[src/rtl/hamming_secded_dec_pipe.sv]
// Purpose: pipelined SECDED Hamming decoder that corrects single errors, flags double errors and keeps saturating error counts.
// Latency: 2 cycles from input handshake to out_valid with no backpressure; 1 word per cycle throughput.
// Backpressure: valid/ready on both sides; in_ready is combinational from out_ready, and outputs hold while stalled.
module hamming_secded_dec_pipe #(
  parameter int DATA_W = 26,
  parameter int P_W    = 5,
  parameter int CNT_W  = 16,
  localparam int CODE_W = DATA_W + P_W + 1
) (
  input  logic              clk,
  input  logic              rst_n,
  input  logic              in_valid,
  output logic              in_ready,
  input  logic [CODE_W-1:0] in_code,
  input  logic              correct_en,
  output logic              out_valid,
  input  logic              out_ready,
  output logic [DATA_W-1:0] data_out,
  output logic [P_W-1:0]    syndrome,
  output logic [P_W-1:0]    err_pos,
  output logic              err_single,
  output logic              err_double,
  input  logic              clr_cnt,
  output logic [CNT_W-1:0]  cnt_corr,
  output logic [CNT_W-1:0]  cnt_uncorr
);

  // Every Hamming position must be addressable by the syndrome.
  if ((2 ** P_W) < CODE_W) begin : g_bad_cfg
    $error("hamming_secded_dec_pipe: 2**P_W must be >= DATA_W+P_W+1");
  end

  // Mask of codeword positions whose index has bit b set; syndrome bit b is
  // the parity of in_code under this mask. Bit 0 (overall parity) never set.
  function automatic logic [CODE_W-1:0] syn_mask(input int b);
    logic [CODE_W-1:0] m;
    m = '0;
    for (int i = 1; i < CODE_W; i++) begin
      if (((i >> b) & 1) == 1) begin
        m = m | (CODE_W'(1) << i);
      end
    end
    return m;
  endfunction

  // Codeword position of payload bit j: the j-th non-power-of-two position.
  function automatic int data_pos(input int j);
    int k;
    int pos;
    k   = 0;
    pos = 0;
    for (int i = 1; i < CODE_W; i++) begin
      if ((i & (i - 1)) != 0) begin
        if (k == j) begin
          pos = i;
        end
        k++;
      end
    end
    return pos;
  endfunction

  // ---------------------------------------------------------------------
  // Handshake
  // ---------------------------------------------------------------------
  logic s1_valid_q, s1_valid_d;
  logic out_valid_q, out_valid_d;
  logic adv1, adv2, in_fire, out_fire;

  assign adv2     = !out_valid_q || out_ready;
  assign adv1     = !s1_valid_q || adv2;
  // Reads 1 while reset is held so upstream is never stalled by a flushing decoder.
  assign in_ready = adv1 || !rst_n;
  assign in_fire  = in_valid && adv1;
  assign out_fire = out_valid_q && out_ready;

  // ---------------------------------------------------------------------
  // Stage 1: syndrome and overall parity of the incoming word
  // ---------------------------------------------------------------------
  logic [P_W-1:0]    syn_in;
  logic              par_in;

  for (genvar b = 0; b < P_W; b++) begin : g_syn
    localparam logic [CODE_W-1:0] MASK = syn_mask(b);
    assign syn_in[b] = ^(in_code & MASK);
  end

  assign par_in = ^in_code;

  logic [CODE_W-1:0] s1_code_q, s1_code_d;
  logic [P_W-1:0]    s1_syn_q, s1_syn_d;
  logic              s1_par_q, s1_par_d;
  logic              s1_cen_q, s1_cen_d;

  // Stage 1 loads on an input handshake; its valid follows in_valid whenever it may advance.
  always_comb begin
    s1_valid_d = s1_valid_q;
    s1_code_d  = s1_code_q;
    s1_syn_d   = s1_syn_q;
    s1_par_d   = s1_par_q;
    s1_cen_d   = s1_cen_q;
    if (adv1) begin
      s1_valid_d = in_valid;
    end
    if (in_fire) begin
      s1_code_d = in_code;
      s1_syn_d  = syn_in;
      s1_par_d  = par_in;
      s1_cen_d  = correct_en;
    end
  end

  // ---------------------------------------------------------------------
  // Stage 2: classify, correct and extract payload
  // ---------------------------------------------------------------------
  logic              syn_nz;
  logic              in_range;
  logic              cls_single;
  logic              cls_double;
  logic [P_W-1:0]    cls_pos;
  logic [CODE_W-1:0] flip;
  logic [CODE_W-1:0] fixed;
  logic [DATA_W-1:0] data_ext;

  assign syn_nz   = |s1_syn_q;
  assign in_range = int'(s1_syn_q) <= (CODE_W - 1);

  // Error classification from (syndrome, overall parity); only an in-range
  // single error with correction enabled produces a flip mask.
  always_comb begin
    cls_single = 1'b0;
    cls_double = 1'b0;
    cls_pos    = '0;
    flip       = '0;
    if (!syn_nz) begin
      // Overall parity bit itself is wrong; payload is unaffected.
      cls_single = s1_par_q;
    end else if (s1_par_q) begin
      if (in_range) begin
        cls_single = 1'b1;
        cls_pos    = s1_syn_q;
        if (s1_cen_q) begin
          flip = CODE_W'(1) << s1_syn_q;
        end
      end else begin
        // Syndrome points past the codeword: more than one bit flipped.
        cls_double = 1'b1;
      end
    end else begin
      cls_double = 1'b1;
      cls_pos    = s1_syn_q;
    end
  end

  assign fixed = s1_code_q ^ flip;

  for (genvar j = 0; j < DATA_W; j++) begin : g_ext
    localparam int DP = data_pos(j);
    logic [CODE_W-1:0] sh;
    assign sh          = fixed >> DP;
    assign data_ext[j] = sh[0];
  end

  logic [DATA_W-1:0] data_q, data_d;
  logic [P_W-1:0]    syn_q, syn_d;
  logic [P_W-1:0]    pos_q, pos_d;
  logic              single_q, single_d;
  logic              double_q, double_d;

  // Output registers load when stage 1 advances and hold while the consumer stalls.
  always_comb begin
    out_valid_d = out_valid_q;
    data_d      = data_q;
    syn_d       = syn_q;
    pos_d       = pos_q;
    single_d    = single_q;
    double_d    = double_q;
    if (adv2) begin
      out_valid_d = s1_valid_q;
      if (s1_valid_q) begin
        data_d   = data_ext;
        syn_d    = s1_syn_q;
        pos_d    = cls_pos;
        single_d = cls_single;
        double_d = cls_double;
      end
    end
  end

  // ---------------------------------------------------------------------
  // Error statistics
  // ---------------------------------------------------------------------
  logic [CNT_W-1:0] cnt_corr_q, cnt_corr_d;
  logic [CNT_W-1:0] cnt_uncorr_q, cnt_uncorr_d;

  // Saturating counters bumped on delivered results; a clear pulse beats a coincident increment.
  always_comb begin
    cnt_corr_d   = cnt_corr_q;
    cnt_uncorr_d = cnt_uncorr_q;
    if (clr_cnt) begin
      cnt_corr_d   = '0;
      cnt_uncorr_d = '0;
    end else if (out_fire) begin
      if (single_q && (cnt_corr_q != '1)) begin
        cnt_corr_d = cnt_corr_q + CNT_W'(1);
      end
      if (double_q && (cnt_uncorr_q != '1)) begin
        cnt_uncorr_d = cnt_uncorr_q + CNT_W'(1);
      end
    end
  end

  // All state registers; synchronous reset flushes in-flight words and statistics.
  always_ff @(posedge clk) begin
    if (!rst_n) begin
      s1_valid_q   <= 1'b0;
      s1_code_q    <= '0;
      s1_syn_q     <= '0;
      s1_par_q     <= 1'b0;
      s1_cen_q     <= 1'b0;
      out_valid_q  <= 1'b0;
      data_q       <= '0;
      syn_q        <= '0;
      pos_q        <= '0;
      single_q     <= 1'b0;
      double_q     <= 1'b0;
      cnt_corr_q   <= '0;
      cnt_uncorr_q <= '0;
    end else begin
      s1_valid_q   <= s1_valid_d;
      s1_code_q    <= s1_code_d;
      s1_syn_q     <= s1_syn_d;
      s1_par_q     <= s1_par_d;
      s1_cen_q     <= s1_cen_d;
      out_valid_q  <= out_valid_d;
      data_q       <= data_d;
      syn_q        <= syn_d;
      pos_q        <= pos_d;
      single_q     <= single_d;
      double_q     <= double_d;
      cnt_corr_q   <= cnt_corr_d;
      cnt_uncorr_q <= cnt_uncorr_d;
    end
  end

  assign out_valid  = out_valid_q;
  assign data_out   = data_q;
  assign syndrome   = syn_q;
  assign err_pos    = pos_q;
  assign err_single = single_q;
  assign err_double = double_q;
  assign cnt_corr   = cnt_corr_q;
  assign cnt_uncorr = cnt_uncorr_q;

endmodule

[config.mk]
export PLATFORM = asap7
export DESIGN_NAME = hamming_secded_dec_pipe
export DESIGN_NICKNAME = d
export VERILOG_FILES = /design/src/rtl/hamming_secded_dec_pipe.sv
export SDC_FILE = /design/constraint.sdc
export NUM_CORES = 1
export LEC_CHECK = 0
export BUFFER_PORTS_ARGS = -buffer_cell BUFx2_ASAP7_75t_R
export CORE_ASPECT_RATIO = 1.5
export CORE_MARGIN = 3
export CORE_UTILIZATION = 57
export CORNER = TC
export DETAILED_ROUTE_END_ITERATION = 10
export GPL_TIMING_DRIVEN = 0
export PLACE_DENSITY = 0.82
export SLEW_MARGIN = 20
export SYNTH_ARGS = -nofsm -noshare
export SYNTH_HDL_FRONTEND = slang
export SYNTH_SLANG_ARGS = --single-unit
export TNS_END_PERCENT = 30
[constraint.sdc]
# times in ps, capacitances in fF
create_clock -name clk -period 448 [get_ports clk]
set_input_delay 22.4 -clock clk [delete_from_list [all_inputs] [get_ports clk]]
set_output_delay 22.4 -clock clk [all_outputs]
set_load 5 [all_outputs]
==> impl_metrics.toml, run 1 <==
[outcome]
status = "completed"

[sta]
fin_ws_ps = 107.7
drv_slew = 0
finalSetupTns_ps = 0
rsz0062_at_grt = "no"
fin_crit_sh_pct = 75.95
worst_slew_margin_rel_pct = 81.11
setup_viol = 0
worstMarginPinSlew_ps = 60.45
hold_viol_final = 0
fin_skew_ps = 4.479
fmax_ghz = 2.939
fin_crit_ps = 340.3

[synth]
yosysMostFrequentCell = "DFFHQNx1"
async_flop_share_pct = 0
postSynthAreaPerCell_um2 = 0.1331
synth_area_leaders = "DFFHQNx1 (38%), XNOR2x2 (15%), OA211x2 (10%), NAND2x1 (7.9%), INVx1 (4.5%)"
synth_top_area_cell = "DFFHQNx1"
syn_nets = 618
ys_types = 26
netlist_area_um2 = 77.20
synthTopCellsByCount = "DFFHQNx1 (100), INVx1 (80), XNOR2x2 (74), NAND2x1 (70), OA211x2 (66)"
synthCells = 580
synth_top_area_share_pct = 37.77
yosysWarnings = 1
ys_seq_elements = 100
ys.flop_type = "DFFHQNx1"
ys_seq_area_share_pct = 37.77

[setup_path]
critPathKind = "reg -> reg"
critPathMaxFanout = 6
endpoint_kind = "flip-flop"
cp-start-kind = "flip-flop"
crit_family = "simple AND/OR/NAND/NOR gates"
worst_ep_arrival_time_ps = 393
worst-path-buf-inv = 0
worstPathRequired_ps = 501
cp_cell_sequence = "OR5x1 -> OR5x1 -> OR3x2 -> OR3x1 -> OR3x1 -> AOI21x1"
cpPeakStageDelay_ps = 71
crit_slowest_cell = "DFFHQNx1"

[cells_and_area]
diodes = 0
layoutNonFillerInstCount = 840
synthToLayoutAreaGrowth_pct = 19.85
multi_input_area_um2 = 42.14
fillerInstances = 653
seq_area_um2 = 29.16
nets = 771
drive_above_1_share_pct = 51.90
design_area_um2 = 92.52

[placement]
portBuffers = 109
place_ws_ps = 109.3
placed_cell_area_um2 = 88.12
placed_cells = 791
gp_congestion = 0.5494
post-dp-hpwl_mm = 1.470

[power]
cellPowerDensity_nw_per_um2 = 7032
ir_drop_v = 0.003056
p_total_uw = 650.6
power_leakage_nw = 81.24

[detailed_routing]
dr_wl_m4_um = 208
drc = 0
dr.pass1.iters = 4
routed-wl-m3_um = 931
vias = 5459
avgViaCountPerCell = 6.499
routedLengthm2_um = 565
wirelength_mm = 1.767
wl_per_cell_um = 2.104
drt_iter0_markers = 71
postRouteAntennaNets = 0

[clock_tree]
cts-buffers-inserted = 9
ctsResizeCount = 0
clockBufferDepth = 2
numClockSinks = 100
htreeDepth = 3
cts.root.buffer_cell = "BUFx4"
clk_pin_slew_worst_paths_ps = 29
tritoncts = "built"
clkLatencyLatePin_ps = 66

[grt]
grt_pass1_vias = 5324
globalRouteOverflowTotal = 0
grt_max_degree = 17
grt_usage_pct = 6.636
grt_pass1_wl_mm = 2.680

[floorplanning]
dieWidth_um = 15.50
core-area_um2 = 130.1
fp-row-count = 51
fp.dieH_um = 20.25
pin_count = 110
start_util_pct = 59.33
die_area_um2 = 314.0

[job]
maxCapViolations = 0

[worst_hold_path]
hp-class = "in -> reg"
==> what timing repair did <==
item                                   in CTS  in global routing
setup buffers                               0                  0
endpoints found under the hold margin      32                  1
hold buffers                               32                  1
==> tightest hold or removal path: stages <==
cell and delay (ps):
BUFx2 16, BUFx2 18, OA211x2 30
==> sequential cells by signal, summed over array words and instances (netlist names) <==
signal / flops
s1_syn_q: 5
s1_code_q: 26
syndrome: 5
cnt_corr: 16
err_double: 1
err_single: 1
out_valid: 1
cnt_uncorr: 16
data_out: 26
s1_valid_q: 1
s1_cen_q: 1
s1_par_q: 1
==> power breakdown <==
| group | total, mW | switching (mW) | internal (mW) | leakage [nW] |
|---|---|---|---|---|
| sequential | 0.298 | 0.0142 | 0.284 | 22.4 |
| combinational | 0.186 | 0.0834 | 0.103 | 56.3 |
| clock | 0.166 | 0.0900 | 0.0761 | 2.59 |
| total | 0.651 | 0.188 | 0.463 | 81.2 |
==> metrics by stage <==
stage,hold slack (ps),util [%]
2_1_floorplan,29.69,-
3_3_place_gp,56.03,67.72
4_1_cts,1.040,71.05
3_5_place_dp,57.17,67.72
6_report,4.728,71.10
5_1_grt,0.1774,71.10
==> placed cells by master (no fill, tap or decap), types with 17 or more instances in the layout <==
cell / instances
INVx1: 80
OA211x2: 66
AND2x2: 17
DFFHQNx1: 100
OR3x1: 24
XNOR2x2: 74
AND3x1: 19
NAND2x1: 70
XOR2x2: 21
BUFx2: 175
==> routing by layer <==
metal  GRT usage [%]  up-vias  part of all wire (%)
M3             15.17      274                    53
M2             11.08     2927                    32
M4             3.650       61                    12
M6                 0        0                     0
M5             2.044        0                   3.5
M1                 -     2197                     -
M7                 0        -                     0
==> layout make-up <==
cell class / instances / share of cell area [%]
flip-flops and latches: 100 / 31.52
inverters: 80 / 3.782
well taps: 102 / 3.215
clock inverters: 4 / 0.3467
clock buffers: 12 / 1.812
multi-input cells: 367 / 45.54
plain buffers: 33 / 2.600
repair buffers: 142 / 11.19
==> worst paths after layout <==
path,startpoint,to,slack (ps),depth (start not counted)
worst min-delay path,correct_en,s1_cen_q,5,3
worst max-delay path,cnt_uncorr[1],cnt_uncorr[15],108,6
worst max register to register,cnt_uncorr[1],cnt_uncorr[15],108,6
worst min register to register,cnt_corr[4],cnt_corr[4],55,1
==> cell families after synthesis <==
| group | after synthesis | synth area share [%] |
|---|---|---|
| xor gates and xnor gates | 95 | 19.74 |
| and+or+nand+nor | 180 | 21.27 |
| AOI/OAI and AO/OA | 92 | 13.58 |
| buffers and inverters | 113 | 7.649 |
| DFF | 100 | 37.77 |
Note: power is estimated with default switching activity, not from simulation.
==> run 2, diff against run 1 <==
==> constraint.sdc (replaced) <==
# times in ps, capacitances in fF
create_clock -name clk -period 330 [get_ports clk]
set_input_delay 16.5 -clock clk [delete_from_list [all_inputs] [get_ports clk]]
set_output_delay 16.5 -clock clk [all_outputs]
set_load 5 [all_outputs]
==> run 2 against run 1 <==
Against the previous run: power rose by 37%; sequential share of layout area fell by 0.93 points; flip-flop and latch count did not move; clock power rose by 36%; setup slack got worse by 99 ps; critical endpoint is now cnt_corr[12]; highest routed layer unchanged.
==> impl_metrics.toml, run 2 (synthesized netlist as in run 1, its figures left out) <==
[outcome]
status = "completed"

[sta]
worst_slew_margin_rel_pct = 81.05
drv_slew = 0
fmax_ghz = 3.113
rsz0062_at_grt = "no"
hold_viol_final = 0
worstMarginPinSlew_ps = 60.64
fin_crit_ps = 321.2
fin_skew_ps = 4.801
setup_viol = 0
finalSetupTns_ps = 0
fin_crit_sh_pct = 97.34

[placement]
portBuffers = 109
post-dp-hpwl_mm = 1.470
gp_congestion = 0.5494
placed_cells = 791

[job]
maxCapViolations = 0

[detailed_routing]
routed-wl-m3_mm = 1.010
wl_per_cell_um = 2.123
drc = 0
drt_iter0_markers = 78
avgViaCountPerCell = 6.457
wirelength_mm = 1.860
dr.pass1.iters = 4
top_layer_used = "M5"
routedLengthm2_um = 576
vias = 5656
dr_wl_m4_um = 219
postRouteAntennaNets = 0

[cells_and_area]
layoutNonFillerInstCount = 876
fillerInstances = 634
layout_commonest_cell = "BUFx2"
diodes = 0
nets = 807
layout_common_cells = "BUFx2 (200), DFFHQNx1 (100), INVx1 (80)"
synthToLayoutAreaGrowth_pct = 23.48
drive_above_1_share_pct = 54.26

[worst_hold_path]
hp-class = "in -> reg"
hp-start = "clr_cnt"

[clock_tree]
clkLatencyLatePin_ps = 67
numClockSinks = 100
cts-buffers-inserted = 9
clk_pin_slew_worst_paths_ps = 30
cts.root.buffer_cell = "BUFx4"
htreeDepth = 3
tritoncts = "built"
clockBufferDepth = 2

[power]
power.share.combinational_pct = 29.2
p_total_uw = 890.5
cellPowerDensity_nw_per_um2 = 9341
p_switching_uw = 258.2
internal_power_uw = 632.2
power_leakage_nw = 85.29
p_sw_share_pct = 28.99
p_seq_share_pct = 45.5
ir_drop_v = 0.003784
clkPwrFrac_pct = 25.4

[setup_path]
reg2reg_from = "cnt_corr[3]"
critPathKind = "reg -> reg"
worstPathRequired_ps = 389
worst_ep_arrival_time_ps = 380
cpPeakStageDelay_ps = 65
cp_cell_sequence = "OR5x1 -> OR4x1 -> OR3x2 -> OR3x1 -> XNOR2x2 -> AND2x2"
endpoint_kind = "flip-flop"
cp-start-kind = "flip-flop"
critPathMaxFanout = 7
r2r_setup_slack_ps = 9
crit_slowest_cell = "DFFHQNx1"
startpoint = "cnt_corr[3]"

[grt]
grt_usage_pct = 6.852
globalRouteOverflowTotal = 0
grt_pass1_wl_mm = 2.771
grt_pass1_vias = 5493
grt_max_degree = 17

[floorplanning]
die_area_um2 = 314.0
fp-row-count = 51
fp.dieH_um = 20.25
dieWidth_um = 15.50
core-area_um2 = 130.1
start_util_pct = 59.33
pin_count = 110
run 2: cell count changes in the layout (fill, tap and decap cells not counted), sizes merged:
cell and delta:
BUF +36
run 2: what timing repair did:
item | CTS | global route
setup endpoints to repair | 3 | 5
setup buffers | 5 | 6
pin swaps | 0 | 3
gates resized for setup | 0 | 1
hold buffers | 55 | 3
hold endpoints to repair | 32 | 3
gates cloned | 0 | 0
run 2: area by class of cell:
cell class / count / area [um^2] / share of cell area (%)
Inverter: 80 / 3.499 / 3.671
Tap cell: 102 / 2.974 / 3.120
Timing Repair Buffer: 178 / 13.14 / 13.78
Sequential cell: 100 / 29.16 / 30.59
Clock inverter: 4 / 0.3208 / 0.3365
Clock buffer: 12 / 1.677 / 1.759
Buffer: 33 / 2.406 / 2.524
Multi-Input combinational cell: 367 / 42.15 / 44.22
run 2: through the flow:
step	worst slack (ps)	hold slack, ps	util [%]	area [um^2]
after floorplan	7.103	23.79	-	77.20
after global placement	-5.268	52.83	67.72	88.12
after detailed placement	-8.719	53.77	67.72	88.12
after CTS	0.2542	0.1782	72.67	94.57
after global routing	2.504	0.1091	73.25	95.32
final	8.781	2.457	73.25	95.32
run 2: power by group through the flow:
stage / combinational, mW / clock [mW] / sequential (mW)
after floorplan: 0.203 / 0 / 0.417
after global placement: 0.243 / 0 / 0.419
after detailed placement: 0.246 / 0 / 0.420
after CTS: 0.257 / 0.227 / 0.405
after global routing: 0.269 / 0.236 / 0.406
final: 0.260 / 0.226 / 0.405
run 2: metal layers:
| metal | track usage [%] | up-vias |
|---|---|---|
| M1 | - | 2269 |
| M2 | 11.25 | 3038 |
| M3 | 16.06 | 296 |
| M4 | 3.674 | 53 |
| M5 | 1.894 | 0 |
| M6 | 0 | 0 |
| M7 | 0 | - |
run 2: final timing paths:
path                                       end  cells past startpoint
worst max-delay path              cnt_corr[12]                      6
worst min-delay path            cnt_uncorr[15]                      5
worst min register to register     cnt_corr[4]                      1
worst max register to register    cnt_corr[12]                      6
run 2: worst max-delay path, delay by kind of cell, from the launching register on:
kind,cells,cell delay (ps)
flip-flops,1,65
XOR/XNOR,1,30
AND/OR/NAND/NOR,5,216
